===== config.mk =====
export PLATFORM = ihp-sg13g2
export DESIGN_NAME = uart_program_loader
export DESIGN_NICKNAME = d
export VERILOG_FILES = /design/src/rtl/uart_program_loader.sv
export SDC_FILE = /design/constraint.sdc
export NUM_CORES = 1
export LEC_CHECK = 0
export CAP_MARGIN = 20
export CORE_MARGIN = 22
export CORE_UTILIZATION = 35
export DETAILED_ROUTE_END_ITERATION = 8
export DONT_BUFFER_PORTS = 1
export GPL_TIMING_DRIVEN = 0
export PLACE_DENSITY = 0.49
export SLEW_MARGIN = 20
export SYNTH_ARGS = -nofsm -noshare
export SYNTH_HDL_FRONTEND = slang
export SYNTH_SLANG_ARGS = --single-unit

===== constraint.sdc =====
create_clock -name clk -period 2.3 [get_ports clk]
set_input_delay 0.23 -clock clk [delete_from_list [all_inputs] [get_ports clk]]
set_output_delay 0.23 -clock clk [all_outputs]
set_load 0.1 [all_outputs]

===== src/rtl/uart_program_loader.sv =====
// Boot loader: UART 8N1 image (BE word count, then BE words) -> program memory write port.
// Latency: ProgWrite 1 cycle after the 4th byte of a word; Done 1 cycle after the final write. No backpressure: UART input cannot be stalled.
// LOADER_ECHO_EN: when defined, accepted header/payload bytes are echoed on RsTx through a 1-entry holding register.
module uart_program_loader #(
    parameter int CLK_HZ     = 100000000,
    parameter int BAUD       = 115200,
    parameter int ADDR_WIDTH = 10
) (
    input  logic                  clk,
    input  logic                  rstn,
    input  logic                  RsRx,
    output logic                  RsTx,
    output logic [ADDR_WIDTH-1:0] ProgAddr,
    output logic [31:0]           ProgData,
    output logic                  ProgWrite,
    output logic                  Done,
    output logic                  Busy,
    output logic                  Error
);
    localparam int CLKS_PER_BIT = CLK_HZ / BAUD;
    localparam int CW           = $clog2(CLKS_PER_BIT);
    localparam int CNTW         = ADDR_WIDTH - 1;
    localparam logic [31:0]   MAX_WORDS = 32'((2 ** ADDR_WIDTH) / 4);
    localparam logic [CW-1:0] FULL_M1   = CW'(CLKS_PER_BIT - 1);
    localparam logic [CW-1:0] HALF_M1   = CW'(CLKS_PER_BIT / 2 - 1);

    localparam logic [1:0] RX_IDLE  = 2'd0;
    localparam logic [1:0] RX_START = 2'd1;
    localparam logic [1:0] RX_DATA  = 2'd2;
    localparam logic [1:0] RX_STOP  = 2'd3;

    localparam logic [1:0] ST_HDR  = 2'd0;
    localparam logic [1:0] ST_DATA = 2'd1;
    localparam logic [1:0] ST_DONE = 2'd2;
    localparam logic [1:0] ST_ERR  = 2'd3;

    logic          rx_s0, rx_s1, rx_prev;
    logic [1:0]    rx_state;
    logic [CW-1:0] rx_cnt;
    logic [2:0]    rx_bits;
    logic [7:0]    rx_shift;
    logic          byte_valid, frame_err;

    always_ff @(posedge clk) begin
        if (!rstn) begin
            rx_s0      <= 1'b1;
            rx_s1      <= 1'b1;
            rx_prev    <= 1'b1;
            rx_state   <= RX_IDLE;
            rx_cnt     <= '0;
            rx_bits    <= '0;
            rx_shift   <= '0;
            byte_valid <= 1'b0;
            frame_err  <= 1'b0;
        end else begin
            rx_s0      <= RsRx;
            rx_s1      <= rx_s0;
            rx_prev    <= rx_s1;
            byte_valid <= 1'b0;
            frame_err  <= 1'b0;
            case (rx_state)
                RX_IDLE: begin
                    if (rx_prev && !rx_s1) begin
                        rx_state <= RX_START;
                        rx_cnt   <= '0;
                    end
                end
                RX_START: begin
                    // Mid-start re-check: a line already back high was a glitch.
                    if (rx_cnt == HALF_M1) begin
                        rx_cnt   <= '0;
                        rx_bits  <= '0;
                        rx_state <= rx_s1 ? RX_IDLE : RX_DATA;
                    end else begin
                        rx_cnt <= rx_cnt + 1'b1;
                    end
                end
                RX_DATA: begin
                    if (rx_cnt == FULL_M1) begin
                        rx_cnt   <= '0;
                        rx_shift <= {rx_s1, rx_shift[7:1]};
                        if (rx_bits == 3'd7) rx_state <= RX_STOP;
                        else                 rx_bits  <= rx_bits + 1'b1;
                    end else begin
                        rx_cnt <= rx_cnt + 1'b1;
                    end
                end
                default: begin
                    // Back to idle at mid-stop so the next start edge is never missed.
                    if (rx_cnt == FULL_M1) begin
                        rx_cnt   <= '0;
                        rx_state <= RX_IDLE;
                        if (rx_s1) byte_valid <= 1'b1;
                        else       frame_err  <= 1'b1;
                    end else begin
                        rx_cnt <= rx_cnt + 1'b1;
                    end
                end
            endcase
        end
    end

    logic [1:0]      state;
    logic [1:0]      byte_idx;
    logic            got_byte;
    logic [23:0]     hdr;
    logic [31:0]     hdr_next;
    logic [CNTW-1:0] n_words, word_cnt, word_cnt_inc;

    assign hdr_next     = {hdr, rx_shift};
    assign word_cnt_inc = word_cnt + 1'b1;

    always_ff @(posedge clk) begin
        if (!rstn) begin
            state     <= ST_HDR;
            byte_idx  <= '0;
            got_byte  <= 1'b0;
            hdr       <= '0;
            n_words   <= '0;
            word_cnt  <= '0;
            ProgAddr  <= '0;
            ProgData  <= '0;
            ProgWrite <= 1'b0;
        end else begin
            ProgWrite <= 1'b0;
            if (ProgWrite) begin
                ProgAddr <= ProgAddr + ADDR_WIDTH'(4);
                word_cnt <= word_cnt_inc;
                if (word_cnt_inc == n_words) state <= ST_DONE;
            end
            case (state)
                ST_HDR: begin
                    if (frame_err) begin
                        state <= ST_ERR;
                    end else if (byte_valid) begin
                        got_byte <= 1'b1;
                        hdr      <= hdr_next[23:0];
                        byte_idx <= byte_idx + 1'b1;
                        if (byte_idx == 2'd3) begin
                            if (hdr_next == 32'd0) begin
                                state <= ST_DONE;
                            end else if (hdr_next > MAX_WORDS) begin
                                state <= ST_ERR;
                            end else begin
                                state    <= ST_DATA;
                                n_words  <= hdr_next[CNTW-1:0];
                                word_cnt <= '0;
                                ProgAddr <= '0;
                            end
                        end
                    end
                end
                ST_DATA: begin
                    if (frame_err) begin
                        state <= ST_ERR;
                    end else if (byte_valid) begin
                        ProgData <= {ProgData[23:0], rx_shift};
                        byte_idx <= byte_idx + 1'b1;
                        if (byte_idx == 2'd3) ProgWrite <= 1'b1;
                    end
                end
                default: ;
            endcase
        end
    end

    assign Done  = (state == ST_DONE);
    assign Error = (state == ST_ERR);
    assign Busy  = (state == ST_DATA) || ((state == ST_HDR) && got_byte);

`ifdef LOADER_ECHO_EN
    logic          hold_vld;
    logic [7:0]    hold_dat;
    logic          tx_busy, tx_line, tx_last, tx_load, accept;
    logic [9:0]    tx_shift;
    logic [CW-1:0] tx_cnt;
    logic [3:0]    tx_bits;

    assign accept  = byte_valid && ((state == ST_HDR) || (state == ST_DATA));
    // Reloading in the stop bit's last cycle keeps the TX frame period equal to RX.
    assign tx_last = tx_busy && (tx_cnt == FULL_M1) && (tx_bits == 4'd9);
    assign tx_load = hold_vld && (!tx_busy || tx_last);

    always_ff @(posedge clk) begin
        if (!rstn) begin
            hold_vld <= 1'b0;
            hold_dat <= '0;
            tx_busy  <= 1'b0;
            tx_shift <= '1;
            tx_cnt   <= '0;
            tx_bits  <= '0;
            tx_line  <= 1'b1;
        end else begin
            tx_line <= tx_busy ? tx_shift[0] : 1'b1;
            if (tx_load) begin
                tx_busy  <= 1'b1;
                tx_shift <= {1'b1, hold_dat, 1'b0};
                tx_cnt   <= '0;
                tx_bits  <= '0;
                hold_vld <= 1'b0;
            end else if (tx_busy) begin
                if (tx_cnt == FULL_M1) begin
                    tx_cnt   <= '0;
                    tx_shift <= {1'b1, tx_shift[9:1]};
                    if (tx_bits == 4'd9) tx_busy <= 1'b0;
                    else                 tx_bits <= tx_bits + 1'b1;
                end else begin
                    tx_cnt <= tx_cnt + 1'b1;
                end
            end
            if (accept) begin
                hold_dat <= rx_shift;
                hold_vld <= 1'b1;
            end
        end
    end

    assign RsTx = tx_line;
`else
    assign RsTx = 1'b1;
`endif

endmodule


Yosys cells after proc, flatten, opt, wreduce, memory -nomap -nowiden
Index checks and enable logic that the tools add are counted.
- bits in registers: 118
- output and inout bits: 47
- logic and storage cells: 106
- add/subtract/negate cells: 5
- multiplexer cells: 41
- $lt $le $gt $ge: 1
- bitwise operators: 7
- eq/ne operators: 15
- reduce and logical (&&, ||, !) cells: 19
- operators by type and width (kind ; count):
    10-bit 2-to-1 mux ; 10
    9-bit 2-to-1 mux ; 7
    32-bit by 9-bit greater-than comparator with 1-bit output, second input constant ; 1
    32-bit logical NOT ; 1
    2-bit 2-to-1 mux ; 14
    10-bit case mux with 2 select lines ; 1
    10-bit by 1-bit adder with 10-bit output, second input constant ; 1
    10-bit by 3-bit adder with 10-bit output, second input constant ; 1
    10-bit == test, second input constant ; 1
    10-bit by 9-bit == test with 1-bit output, second input constant ; 1
    2-bit inequality test, second input constant ; 5
    9-bit by 1-bit adder with 9-bit output, second input constant ; 1
    9-bit == test ; 1
    3-bit 2-to-1 mux ; 3
    3-bit AND reduction ; 3
    2-bit == test, second input constant ; 4
    1-bit NOT ; 7
    2-bit case mux with 3 select lines ; 1
    3-bit case mux with 2 select lines ; 1
    6-bit AND reduction ; 1
    5-bit AND reduction ; 1
    5-bit OR reduction ; 1
    2-bit by 1-bit == test with 1-bit output, second input constant ; 2
    2-bit logical NOT ; 2
    other kinds (14) ; 17

Depth between registers and ports, before layout
Gate-level depths: netlist of the first run.
- word-level depth: 8
- depth in mapped cells: 10

Least setup slack after synthesis of the first run
No wires, ideal clock.
- kind: flip-flop to flip-flop
- from: reg ProgWrite
- to: reg ProgAddr[9]
- period minus slack after synthesis: 1.370 ns
- setup slack: 0.930 ns
- required time: 2.179 ns
- stages on the path, launching flop included: 7
- arrival: 1.249 ns
- buffers on the path: 0
- path through: dfrbpq_1 nand3_1 nor2_1 nand4_1 nor2_1 xnor2_1 nor2_1
- cells in the longest elaborated chain, start to end: 7
- RTL lines (item ; RTL line ; text):
    from (decl) ; 15 ; output logic ProgWrite,
    from (signal assigned) ; 123 ; ProgWrite <= 1'b0;
    from (signal assigned) ; 125 ; ProgWrite <= 1'b0;
    from (signal assigned) ; 159 ; if (byte_idx == 2'd3) ProgWrite <= 1'b1;
    10-bit 2-to-1 mux * ; 126 ; if (ProgWrite) begin
    10-bit 2-to-1 mux ; 142 ; end else if (hdr_next > MAX_WORDS) begin
    10-bit 2-to-1 mux ; 140 ; if (hdr_next == 32'd0) begin
    10-bit 2-to-1 mux ; 139 ; if (byte_idx == 2'd3) begin
    10-bit 2-to-1 mux ; 135 ; end else if (byte_valid) begin
    10-bit 2-to-1 mux ; 133 ; if (frame_err) begin
    10-bit 2-to-1 mux * ; 131 ; case (state)
    to (signal assigned) ; 127 ; ProgAddr <= ProgAddr + ADDR_WIDTH'(4);
    to (decl) ; 13 ; output logic [ADDR_WIDTH-1:0] ProgAddr,
Every way passes the cells marked *; elsewhere a longest branch is shown, timed or not.
A chain may end at the register's enable or synchronous reset.

Worst setup path in the final report of the first run
- from: reg hdr[6]
- to: reg ProgAddr[5]
- cells in the longest elaborated chain, start to end: 7
- elaborated cells between the ends (all ways): 8
- those cells by class: 1 x order compare; 6 x mux; 1 x reduce/logical
- RTL lines (item ; RTL line ; text):
    from (decl) ; 106 ; logic [23:0] hdr;
    from (signal assigned) ; 137 ; hdr <= hdr_next[23:0];
    32-bit by 9-bit greater-than comparator with 1-bit output ; 142 ;
    10-bit 2-to-1 mux ; 142 ;
    10-bit 2-to-1 mux * ; 140 ;
    10-bit 2-to-1 mux * ; 139 ;
    10-bit 2-to-1 mux * ; 135 ;
    10-bit 2-to-1 mux * ; 133 ;
    10-bit 2-to-1 mux * ; 131 ;
Marks and branches as above.

==> results, run 1 <==
- The flow ran to the end, but the final reports show violations.
- The checks that failed: max-fanout violations.
- The placer congestion estimate is 0.4973.
- The max-capacitance violation count is 0.
- For this run, the number of Yosys warnings is 1.
- Pin placement for this block handled 50 I/O pins.
- The synthesized netlist contains 40 unique library cells.
- The HPWL after detailed placement is 13500 um.
- Global routing finished with a remaining overflow of 0.
- The share of the Yosys chip area taken by registers is 54.12%.
- The minimum hold slack is 96.56 ps.
- The netlist area before placement is 0.01050 mm^2.
- Dividing the detail-routed wire length by the instance count gives 24.50 um.
- The pin count of the biggest net entering global routing is 17.
- The post-detailed-route count of antenna-violating nets is 0.
- The critical path contains buffers and inverters numbering 6 combined.
- Timing would allow up to 0.5229 GHz.
- The final clock skew is 5.741 ps.
- Each instance of the synthesized netlist takes up on average 19.30 um^2.
- The quantity of gates resized following cts is 0.
- The slowest stage cell on the critical path is nand4_1.
- The proportion of netlist area held by the largest area contributor is 54.12%.
- After detailed routing, the number of remaining DRC violations is 0.
- Ranked by total cell area, the synthesized netlist is headed by dfrbpq_1 54%, mux2_1 13%, and2_1 7.3%.
- The global routing usage summed across all routing layers is 5.341%.
- IR analysis of the VDD net gives a maximum drop of 3.119 mV.
- The biggest cell delay along the critical path is 240 ps.
- The die is 217.2 um tall.
- Dividing the detail-routed via count by the number of cells gives 5.293.
- The kind of end point of the critical path is a flip-flop.
- 0 antenna diodes ended up in the layout.
- The worst setup path is launched from a flip-flop.
- The clock net in this run drives a total of 116 sinks.
- The static leakage power is 1101 nW.
- The x dimension of the die is 217.2 um.
- The critical path's top delay family is buffers and inverters.
- For this block, the initial DRC count from the detailed router was 162.
- For this run, the post-layout net count is 737.
- The core footprint is 0.02939 mm^2.
- Adding up every negative setup slack in the final design gives 0 ps.
- Measured against its own limit, the worst slew margin works out to 64.07%.
- The die covers 0.04718 mm^2.
- The global-route wire length before repair is 28800 um.
- The max-fanout violation count came to 1.
- The filler cells instantiated in the layout total 1731.
- For this block, the via count after detailed routing is 3938.
- The standard-cell row count is 45.
- TritonCTS built the clock tree.
- Clock tree synthesis inserted a total of 49 buffers.
- The via count of the first global-routing pass was 4233.
- The clock latency of the later-clocked register in the worst-skew pair is 370 ps.
- Among the stages of the critical path, the cell type that occurs most often is buf_1.
- The biggest fanout along the worst timing path is 8.
- CTS built an H-tree with a depth of 5.
- STA puts the critical path data arrival time at 2150 ps.
- Once the floorplan was initialized, standard cells occupied 35.72% of the core.
- The power density over cell area is 442.5 mW/mm^2.
- The type of the most critical hold path is input pin to flip-flop.
- The tap cell instance count is 0.
- The data required time at the worst endpoint is 2540 ps.
- The total count of hold-check failures in the final report is 0.
- The share of the cycle needed by the critical path after routing is 83.15%.
- The largest buffer count on any clock path is 3.
- The initial antenna violation count came to 0.
- The leading register cell type out of synthesis is dfrbpq_1.
- The power consumption is 0.005791 W.
- The synthesized design contains 116 register bits.
- The number of buffers added to fix hold violations after cts is 1.
- The max-slew violation count is 0.
- The slew at the pin with the worst max-slew slack is 901.0 ps.
- The total setup violations reported at the end of the flow is 0.
- The post-route netlist has 10.89% of its cells at a drive strength greater than 1.
- The critical path goes through nor4_1, nand4_1, nor2_1, nand3_1, buf_4, buf_1, nand2_2, buf_8, buf_1, buf_8, buf_1, nor2_1.
- The critical path is of the flip-flop to flip-flop type.
- For this block, the routed nets add up to 18230 um of wire.
- Input and output buffers added on the ports amount to 0.
- The minimum period implied by the final worst setup slack is 1912 ps.
- Setup repair after global routing left no endpoint under its margin.
- Compared with the post-synthesis result, the final layout area differs by 24.64%.
- The clock edge transition at the registers on the reported setup and hold paths is 20 ps.
- The pre-antenna-repair detailed-routing pass consisted of 4 iterations.
- Buffers added to address setup during post-CTS repair amount to 0.
- The synthesized instance count is 544.
- The tree is rooted in a buf_8.
- The biggest area contributor in the post-synthesis netlist is dfrbpq_1.
-- worst paths after layout --
| kind | slack (ps) | start | to | depth (start not counted) |
|---|---|---|---|---|
| setup / recovery | 390 | hdr[6]$_SDFFE_PN0P_ | ProgAddr[5]$_SDFF_PN0_ | 12 |
| setup reg to reg | 390 | hdr[6]$_SDFFE_PN0P_ | ProgAddr[5]$_SDFF_PN0_ | 12 |
| hold / removal | 100 | rstn | ProgAddr[9]$_SDFF_PN0_ | 4 |
| hold reg to reg | 260 | rx_s0$_SDFF_PN1_ | rx_s1$_SDFF_PN1_ | 1 |
-- per-stage QoR --
| step | utilization [%] | setup slack [ps] | cell area [um^2] | cells |
|---|---|---|---|---|
| floorplan | - | 930.4 | 11350 | 661 |
| global placement | 38.61 | 764.9 | 11350 | 661 |
| detailed placement | 39.13 | 316.3 | 11500 | 682 |
| CTS | 44.52 | 300.1 | 13090 | 744 |
| global route | 44.52 | 145.3 | 13090 | 744 |
| finish | 44.52 | 387.6 | 13090 | 744 |
-- flip-flops by register name, indices dropped and copies added (netlist names) --
signal	count
n_words	9
rx_state	2
rx_prev	1
byte_idx	2
word_cnt	9
got_byte	1
rx_shift	8
rx_s0	1
hdr	24
ProgAddr	8
byte_valid	1
frame_err	1
ProgData	32
state	2
ProgWrite	1
rx_cnt	10
rx_s1	1
rx_bits	3
-- Yosys cell counts, types with 5 or more instances --
cell	instances
dfrbpq_1	116
and2_1	84
mux2_1	74
nor2_1	41
nand2_1	24
buf_1	21
xor2_1	21
nand3_1	19
xnor2_1	14
inv_1	13
a21oi_1	11
nand2b_1	11
nand4_1	11
nor3_1	11
nor4_1	10
o21ai_1	10
buf_2	8
buf_8	6
nor2b_1	5
-- kinds of logic after synthesis --
logic type / count (synthesis) / synth area share, %
flops: 116 / 54.12
buf+inv: 53 / 5.080
simple gates: 233 / 20.01
other cells: 2 / 0.1382
xor+xnor: 35 / 4.838
mux: 74 / 12.79
compound gates: 31 / 3.023
-- routing by layer --
| layer | routed length (um) | vias to the layer above | global-route usage (%) |
|---|---|---|---|
| Metal4 | 97 | 0 | 0 |
| Metal3 | 8454 | 27 | 9.134 |
| Metal5 | 0 | - | 0 |
| Metal1 | - | 2189 | - |
| Metal2 | 9679 | 1722 | 12.58 |
-- where the power goes --
group	internal [W]	switching, W
Combinational	0.0000504	0.000109
Sequential	0.00275	0.00000578
Clock	0.00207	0.000806
-- layout make-up --
type                            instances  area, um^2  area share, %
Buffer                                 39       455.4          3.480
Inverter                               14       78.02         0.5961
Clock buffer                           49        1504          11.49
Tie cell                              119       863.7          6.599
Clock inverter                         12       65.32         0.4991
Multi-Input combinational cell        373        4269          32.62
Timing Repair Buffer                   22       168.7          1.289
Sequential cell                       116        5683          43.42
-- tightest hold or removal path, cell delays in order --
cell and delay (ps):
buf_8 60, nand2_2 30, buf_8 70, nor2_1 30
-- layout by cell type (no fill, tap or decap), drive strengths merged --
master       netlist  final
nand2b            11     11
or2                4      4
tielo              1      2
buf               39    109
and3               2      2
and2              84     84
and4               3      3
xor2              21     21
a21oi             12     12
or4                1      1
nor4              11     11
a221oi             2      2
dfrbpq           116    116
tiehi              1    117
nor2b              6      6
nand3             19     19
inv               14     26
a22oi              3      3
mux2              74     74
o21ai             10     10
nor2              43     43
nand2             26     26
a21o               4      4
nand4             11     11
dlygate4sd3        0      1
xnor2             14     14
nor3              12     12
Power figures use the tool's default switching activity.
==> run 2: changes to the inputs <==
- PLACE_DENSITY: 0.49 -> 0.51
- clock period: 2.3 -> 1.55 ns (I/O delays scaled with it)
==> run 2 against run 1 <==
- the flow still finishes with violations (max-fanout violations)
- largest cell class unchanged
- utilization rose by 1.5 points
- critical path type unchanged
- global-route usage is 0.20 points higher
- flip-flop and latch count stayed put
==> results, run 2 (synthesized netlist as in run 1, its figures left out) <==
- The register with the most flip-flops is ProgData.
- The commonest non-fill, non-tap cell in the layout is tiehi.
- The initial antenna violation count is 0 (unchanged).
- The net switching power figure came to 0.001382 W (+50%).
- The max-slew violation count is 0 (unchanged).
- The final global-route overflow total is 0 (unchanged).
- The final clock skew was 4.704 ps (-1.037 ps).
- The switching share of total power came to 16.04% (+0.15 points).
- The share of the cycle needed by the critical path after routing is 96.77% (+14 points).
- The arrival time at the worst endpoint is 1750 ps (-400 ps).
- Traced cell by cell, the critical path runs through buf_1, buf_1, buf_1, buf_1, buf_1, buf_1, buf_1, buf_1, buf_1, buf_1, buf_1, buf_1, buf_1, buf_1, mux2_1, and2_1.
- The biggest cell delay along the critical path is 210 ps (-30 ps).
- The static leakage power is 1079 nW (-2.0%).
- The tap cell instance count was 0 (unchanged).
- The slew at the pin with the worst max-slew slack is 501.2 ps (-399.8 ps).
- The flow ran to the end, but the final reports show violations.
- The maximum level of the CTS H-tree is 5 (unchanged).
- The total count of hold-check failures in the final report is 0 (unchanged).
- The x dimension of the die is 217.2 um (unchanged).
- The slack of the worst reg-to-reg path is 50 ps (-340 ps).
- In the final layout, the registers with the most flip-flops are ProgData: 32 flops, hdr: 24 flops, rx_cnt: 10 flops.
- The area enclosed by the die boundary was 0.04718 mm^2 (unchanged).
- The slowest stage cell on the critical path is dfrbpq_2.
- The detailed-route wire length was 19220 um (+5.4%).
- The launching element of the worst setup path is rx_shift[7]$_SDFFE_PN0P_.
- The detailed-route wire length per cell was 24.58 um (+0.31%).
- The maximum clock frequency is 0.6667 GHz (+27%).
- The minimum period implied by the final worst setup slack came to 1500 ps (-412.4 ps).
- The via count of the routed design was 4116 (+4.5%).
- The pin count of the biggest net entering global routing is 17 (unchanged).
- The data required time at the worst endpoint is 1800 ps (-740 ps).
- The type of the setup path with the least slack is flip-flop to flip-flop.
- The root buffer selected by CTS is buf_8.
- The clock tree from TritonCTS is built.
- The count of pins on the block boundary was 50 (unchanged).
- In this run the critical register-to-register path is launched from rx_shift[7]$_SDFFE_PN0P_.
- The global-route wire length before repair is 29760 um (+3.3%).
- The number of buffers added on ports is 0 (unchanged).
- The worst hold path startpoint is rstn.
- The combinational group share of total power is 2.8% (about the same).
- STA classifies the critical path startpoint as a flip-flop.
- The post-layout net count is 775 (+5.2%).
- The global routing usage summed across all routing layers is 5.537% (+0.20 points).
- The standard-cell row count came to 45 (unchanged).
- The part of the total power dissipated in sequential elements is 47.4% (about the same).
- The top cell types in the final layout, fill and taps aside, are 117 x tiehi, 102 x dfrbpq_1, 84 x and2_1.
- The minimum hold slack is 28.99 ps (-67.57 ps).
- The total clock buffers created by CTS is 49 (unchanged).
- The iteration-0 DRC count of the detailed router is 163 (+0.62%).
- The footprint of the multi-input gates is 0.004336 mm^2 (+1.6%).
- The number of flip-flops in the largest register is 32 (unchanged).
- The type of the most critical hold path is input pin to flip-flop.
- The biggest fanout along the worst timing path was 5 (-3).
- The peak supply drop is 8.592 mV (+180%).
- Compared with the post-synthesis result, the final layout area differs by 28.75%.
- The share of post-route cells with drive strength above 1 was 14.19% (+3.3 points).
- The first-pass detailed-route iteration total was 4 (unchanged).
- The post-detailed-route count of antenna-violating nets is 0 (unchanged).
- The headroom to the max-slew limit came to 80.01% (+16 points).
- The max-capacitance violation count is 0 (unchanged).
- The clock latency of the later-clocked register in the worst-skew pair came to 370 ps (about the same).
- The placer congestion estimate is 0.5018 (+0.90%).
- Following the worst setup path forward leads to its endpoint at n_words[7]$_SDFFE_PN0P_.
- The power density over cell area was 637.3 mW/mm^2 (+44%).
- The number of diodes was 0 (unchanged).
- The starting density of the core is 35.72% (unchanged).
- The die outline height is 217.2 um (unchanged).
- The detailed-route vias per instance is 5.263 (-0.56%).
- The HPWL after detailed placement is 13670 um (+1.2%).
- The number of inserted filler cells in the final layout is 1716 (-0.87%).
- The kind of end point of the critical path is a flip-flop.
- The core footprint is 0.02939 mm^2 (unchanged).
- The clock share of power is 49.8% (about the same).
- The internal power summed over all cells is 0.007233 W (+49%).
- The clock edge transition at the registers on the reported setup and hold paths is 20 ps (about the same).
- The max-fanout violation count was 1 (unchanged).
- The total setup violations reported at the end of the flow is 0 (unchanged).
- The largest buffer count on any clock path is 3 (unchanged).
- The CTS sink count came to 116 (unchanged).
- The remaining routing DRC violations was 0 (unchanged).
- The number of cells traversed by the worst register-to-register path is 16 (+4).
- The setup total negative slack was 0 ps (unchanged).
- The final reports fail on max-fanout violations.
- The via count of the first global-routing pass is 4300 (+1.6%).
- The worst register-to-register path ends at n_words[7]$_SDFFE_PN0P_.
- The sequential cell area came to 0.005708 mm^2 (+0.45%).
- The cell that appears most often on the critical path is buf_1.
[run 2: cell count changes in the layout (fill, tap and decap cells not counted), moves of 3 or more]
cell      previous run  this run
dfrbpq_1           116       102
buf_2                8        12
nor4_2               1         6
buf_1               42        72
nor4_1              10         5
dfrbpq_2             0        14
buf_8               39        42
[run 2: metrics by stage]
| step | setup slack, ps | util, % | cells | total power, W | area [um^2] |
|---|---|---|---|---|---|
| after global placement | 21.14 | 38.61 | 661 | 0.004338 | 11350 |
| after detailed placement | -426.4 | 39.13 | 682 | 0.004347 | 11500 |
| final | 50.01 | 45.99 | 782 | 0.008615 | 13520 |
| after CTS | -4.637 | 45.14 | 756 | 0.008672 | 13270 |
| after floorplan | 180.4 | - | 661 | 0.004295 | 11350 |
| after global routing | -64.43 | 45.99 | 782 | 0.008884 | 13520 |
[run 2: metal layers]
metal   up-vias  track usage [%]  wire [um]
Metal4        3          0.05597        366
Metal5        -                0         25
Metal1     2270                -          -
Metal2     1784            13.51      10370
Metal3       59            9.069       8462
[run 2: area by class of cell]
type / instances / area share, %
sequential: 116 / 42.22
multi-input combinational: 373 / 32.08
clock buffer: 49 / 11.13
tie: 119 / 6.388
timing repair buffer: 60 / 3.718
buffer: 39 / 3.409
inverter: 14 / 0.5771
clock inverter: 12 / 0.4832
[run 2: worst min-delay path by stage]
stage                               endpoint  slack (ps)  cells after the start
after global routing      rx_prev$_SDFF_PN1_          10                      3
after global placement      rx_s0$_SDFF_PN1_         250                      1
final                     rx_prev$_SDFF_PN1_          30                      3
after floorplan             rx_s0$_SDFF_PN1_         250                      1
after detailed placement    rx_s0$_SDFF_PN1_         260                      1
after CTS                 rx_prev$_SDFF_PN1_           9                      3
[run 2: worst max-delay path, delay by kind of cell (launching register included)]
kind	cells	cell delay (ps)
buf+inv	14	980
flops	1	210
mux	1	100
simple gates	1	80
[run 2: timing repair]
action,4_1_cts,5_1_grt
setup buffers,16,31
gates resized for setup,24,13
hold buffers,1,0
endpoints found under the hold margin,1,0
pin swaps,8,10
setup endpoints to repair,19,26
[run 2: power by group through the flow]
stage | clock network (W) | logic, W | registers [W]
floorplan | 0 | 0.000182 | 0.00411
global placement | 0 | 0.000222 | 0.00412
detailed placement | 0 | 0.000231 | 0.00412
CTS | 0.00435 | 0.000236 | 0.00409
global route | 0.00453 | 0.000271 | 0.00409
finish | 0.00429 | 0.000240 | 0.00409
==> run 3: changes to the inputs <==
- ABC_AREA: unset -> 1
- HOLD_SLACK_MARGIN: unset -> 0.15
==> run 3 against run 2 <==
- the run ends with max-fanout violations, negative setup slack unresolved
- register-to-register slack got worse by 60 ps
- first-iteration DRC count increased by 5.5%
- utilization increased by 1.4 points
- hold slack improved by 230 ps
- combinational power increased by 94%
- via count increased by 15%
- sequential share of layout area increased by 0.40 points
- maximum frequency decreased by 4.1%
- final area decreased by 1.2%
- flip-flop and latch count unchanged
- clock power about the same
- routed wire length increased by 2.7%
- largest cell class unchanged
- highest routed layer is now Metal4
==> results, run 3 <==
- The final worst slack is -14.08 ps (-64.09 ps).
- The static leakage power was 993.7 nW (-7.9%).
- The synthesized area divided by synthesized cell count is 15.41 um^2 (-20%).
- The amount of wire on Metal4 after detailed routing came to 310 um (-15%).
- The setup total negative slack is -116.4 ps (-116.4 ps).
- The x dimension of the die came to 213.6 um (-1.7%).
- After detailed routing, no signal wire sits above Metal4.
- The largest buffer count on any clock path is 3 (unchanged).
- The iteration-0 DRC count of the detailed router is 172 (+5.5%).
- The run finished, with violations left.
- The placer congestion estimate came to 0.4879 (-2.8%).
- After synthesis, the cell types taking the most area are dfrbpq_1 56%, a21oi_1 8.7%, o21ai_1 7.8%.
- The max-capacitance violation count is 0 (unchanged).
- The detailed-routed wire length on Metal3 is 8694 um (+2.7%).
- The arrival time at the worst endpoint is 1810 ps (+60 ps).
- The post-placement cell count came to 798 (+17%).
- The total clock buffers created by CTS is 49 (unchanged).
- The total setup violations reported at the end of the flow was 16 (+16).
- The global routing usage summed across all routing layers is 6.001% (+0.46 points).
- The number of flip-flops in the largest register was 32 (unchanged).
- The netlist area before placement is 0.01006 mm^2 (-4.2%).
- The number of cells traversed by the worst register-to-register path is 13 (-3).
- Leaving out fill and tap cells, the most frequent cell in the layout is inv_1.
- The die outline height came to 213.6 um (-1.7%).
- The power consumption is 0.008875 W (+3.0%).
- The share of the cycle needed by the critical path after routing came to 100.9% (+4.1 points).
- The core footprint is 0.02818 mm^2 (-4.1%).
- The initial antenna violation count was 0 (unchanged).
- The simple-gate area share of the yosys netlist is 15.51% (-4.5 points).
- The root buffer selected by CTS is buf_8.
- The Yosys warning count is 1 (unchanged).
- The area enclosed by the die boundary is 0.04561 mm^2 (-3.3%).
- By area, the combinational part of the netlist is dominated by compound AO/OA/AOI/OAI gates.
- The final clock skew is 7.640 ps (+2.936 ps).
- The proportion of synthesized area in mux cells was 0% (-13 points).
- The standard-cell row count is 44 (-2.2%).
- The critical path in this run is classified as flip-flop to flip-flop.
- The minimum period implied by the final worst setup slack was 1564 ps (+64.09 ps).
- The HPWL after detailed placement came to 14670 um (+7.3%).
- The maximum clock frequency is 0.6394 GHz (-4.1%).
- The data required time at the worst endpoint came to 1800 ps (about the same).
- The Metal2 wire length is 10740 um (+3.6%).
- The clock tree from TritonCTS is built.
- The type of the most critical hold path is input pin to flip-flop.
- The post-synthesis compound-gate area fraction is 17.06% (+14 points).
- The clock edge transition at the registers on the reported setup and hold paths was 20 ps (about the same).
- The post-detailed-route count of antenna-violating nets is 0 (unchanged).
- The area share of xor/xnor cells in the synthesized design came to 0.5770% (-4.3 points).
- The tap cell instance count is 0 (unchanged).
- The slew at the pin with the worst max-slew slack is 490.0 ps (-11.21 ps).
- The worst flop-to-flop path endpoint is ProgAddr[6]$_SDFF_PN0_.
- The largest total area in the synthesized netlist belongs to dfrbpq_1.
- The number of diodes was 0 (unchanged).
- The slack of the worst reg-to-reg path is -10 ps (-60 ps).
- The maximum level of the CTS H-tree is 5 (unchanged).
- The pin count of the biggest net entering global routing is 17 (unchanged).
- The commonest cells after synthesis are 116 x dfrbpq_1, 116 x inv_1, 97 x a21oi_1, 86 x o21ai_1, 64 x nand2_1.
- The number of buffers added on ports is 0 (unchanged).
- The worst slack at placement is -562.0 ps (-135.6 ps).
- The max-fanout violation count came to 1 (unchanged).
- Leaving out fill and tap cells, the most frequent cells in the layout are 123 x inv_1, 117 x tiehi, 109 x dfrbpq_1.
- The post-layout net count came to 891 (+15%).
- The number of distinct library cells after synthesis came to 29 (-28%).
- The proportion of netlist area held by the largest area contributor is 56.47% (+2.4 points).
- In the final layout, the registers with the most flip-flops are ProgData: 32 flops, hdr: 24 flops, rx_cnt: 10 flops.
- The via count of the routed design came to 4713 (+15%).
- The CTS sink count is 116 (unchanged).
- The sequential cell area was 0.005695 mm^2 (-0.22%).
- The share of post-route cells with drive strength above 1 is 13.81% (-0.39 points).
- The power density over cell area is 664.2 mW/mm^2 (+4.2%).
- The startpoint of the lowest-slack register-to-register path is hdr[1]$_SDFFE_PN0P_.
- The footprint of the multi-input gates is 0.003446 mm^2 (-21%).
- The launching element of the worst setup path is hdr[1]$_SDFFE_PN0P_.
- The detailed-route wire length per cell is 21.99 um (-11%).
- The endpoint of the most critical setup path is ProgAddr[6]$_SDFF_PN0_.
- The global-route wire length before repair was 31200 um (+4.8%).
- The headroom to the max-slew limit is 80.46% (+0.45 points).
- The count of pins on the block boundary was 50 (unchanged).
- The synthesized instance count was 653 (+20%).
- The via count of the first global-routing pass was 4773 (+11%).
- The synthesis-stage register bit count is 116 (unchanged).
- The detailed-route wire length is 19750 um (+2.7%).
- The final global-route overflow total is 0 (unchanged).
- The number of inserted filler cells in the final layout is 1729 (+0.76%).
- The final cell count without fillers is 898 (+15%).
- The biggest fanout along the worst timing path was 7 (+2).
- Ranked by flip-flop count, first place goes to ProgData.
- The remaining routing DRC violations came to 0 (unchanged).
- The worst setup path is captured at a flip-flop.
- The clock latency of the later-clocked register in the worst-skew pair is 370 ps (about the same).
- Setup repair after global routing could not meet its margin everywhere.
- The detailed-route vias per instance is 5.248 (-0.29%).
- The starting density of the core came to 35.71% (about the same).
- STA classifies the critical path startpoint as a flip-flop.
- The first-pass detailed-route iteration total was 4 (unchanged).
- The sequential share of the synthesized area was 56.47% (+2.4 points).
- The leading register cell type out of synthesis is dfrbpq_1.
- Compared with the post-synthesis result, the final layout area differs by 32.78%.
- The max-slew violation count is 0 (unchanged).
- The checks that failed: max-fanout violations, negative setup slack.
- The total count of hold-check failures in the final report is 0 (unchanged).
- The peak supply drop is 8.508 mV (-0.97%).
[run 3: cell count changes in the layout (fill, tap and decap cells not counted), sizes merged, moves of 44 or more]
cell / delta
and2: -82
a21oi: +86
nand2: +44
o21ai: +76
mux2: -74
inv: +103
[run 3: final cells by class]
type / instances / area share, %
plain buffers: 38 / 3.218
clock buffers: 49 / 11.26
clock inverters: 12 / 0.4889
inverters: 117 / 4.848
multi-input cells: 379 / 25.79
flip-flops and latches: 116 / 42.63
tie cells: 119 / 6.464
repair buffers: 68 / 5.310
[run 3: critical path: stages (launching register included)]
cell and delay, ps:
dfrbpq_1 180, inv_2 30, nand4_1 180, nor4_2 160, buf_1 120, nand3_1 90
nor2_1 80, nand3_1 110, buf_8 110, buf_16 70, nand2_2 50, buf_8 90
buf_2 120, nor3_1 50
[run 3: cells by family (layout without fill, tap and decap cells)]
group	Yosys count	in the layout
XOR/XNOR	4	4
AO/OA/AOI/OAI	187	187
buffers and inverters	156	284
flip-flops	116	116
AND/OR/NAND/NOR	188	188
other	2	119
[run 3: worst min-delay path by stage]
stage / cells after the start / end / startpoint / slack [ps]
2_1_floorplan: 1 / rx_s0$_SDFF_PN1_ / RsRx / 250
3_3_place_gp: 1 / rx_s1$_SDFF_PN1_ / rx_s0$_SDFF_PN1_ / 260
3_5_place_dp: 1 / rx_s0$_SDFF_PN1_ / RsRx / 260
4_1_cts: 2 / rx_s0$_SDFF_PN1_ / RsRx / 240
5_1_grt: 2 / rx_s0$_SDFF_PN1_ / RsRx / 240
6_report: 2 / rx_s0$_SDFF_PN1_ / RsRx / 260
[run 3: metrics by stage]
stage	cell area (um^2)	hold slack, ps	util [%]
after global routing	13360	243.7	47.41
after global placement	10910	259.6	38.73
after detailed placement	11120	255.8	39.45
after CTS	13010	243.4	46.15
final	13360	257.0	47.41
after floorplan	10910	251.8	-
[run 3: power breakdown]
group / internal [W] / total [W] / switching [W]
Combinational: 0.000141 / 0.000465 / 0.000324
Sequential: 0.00412 / 0.00414 / 0.0000207
Clock: 0.00308 / 0.00427 / 0.00120
Total: 0.00733 / 0.00887 / 0.00154
[run 3: metal layers]
layer	GRT usage, %	up-vias
Metal5	0	-
Metal4	0.1180	0
Metal3	9.721	71
Metal2	14.74	2070
Metal1	-	2572
[run 3: repair_timing]
item	CTS	global route
hold buffers	2	0
resized for setup	28	36
setup endpoints to repair	27	50
setup buffers	20	21
pin swaps	12	11
hold endpoints to repair	2	0
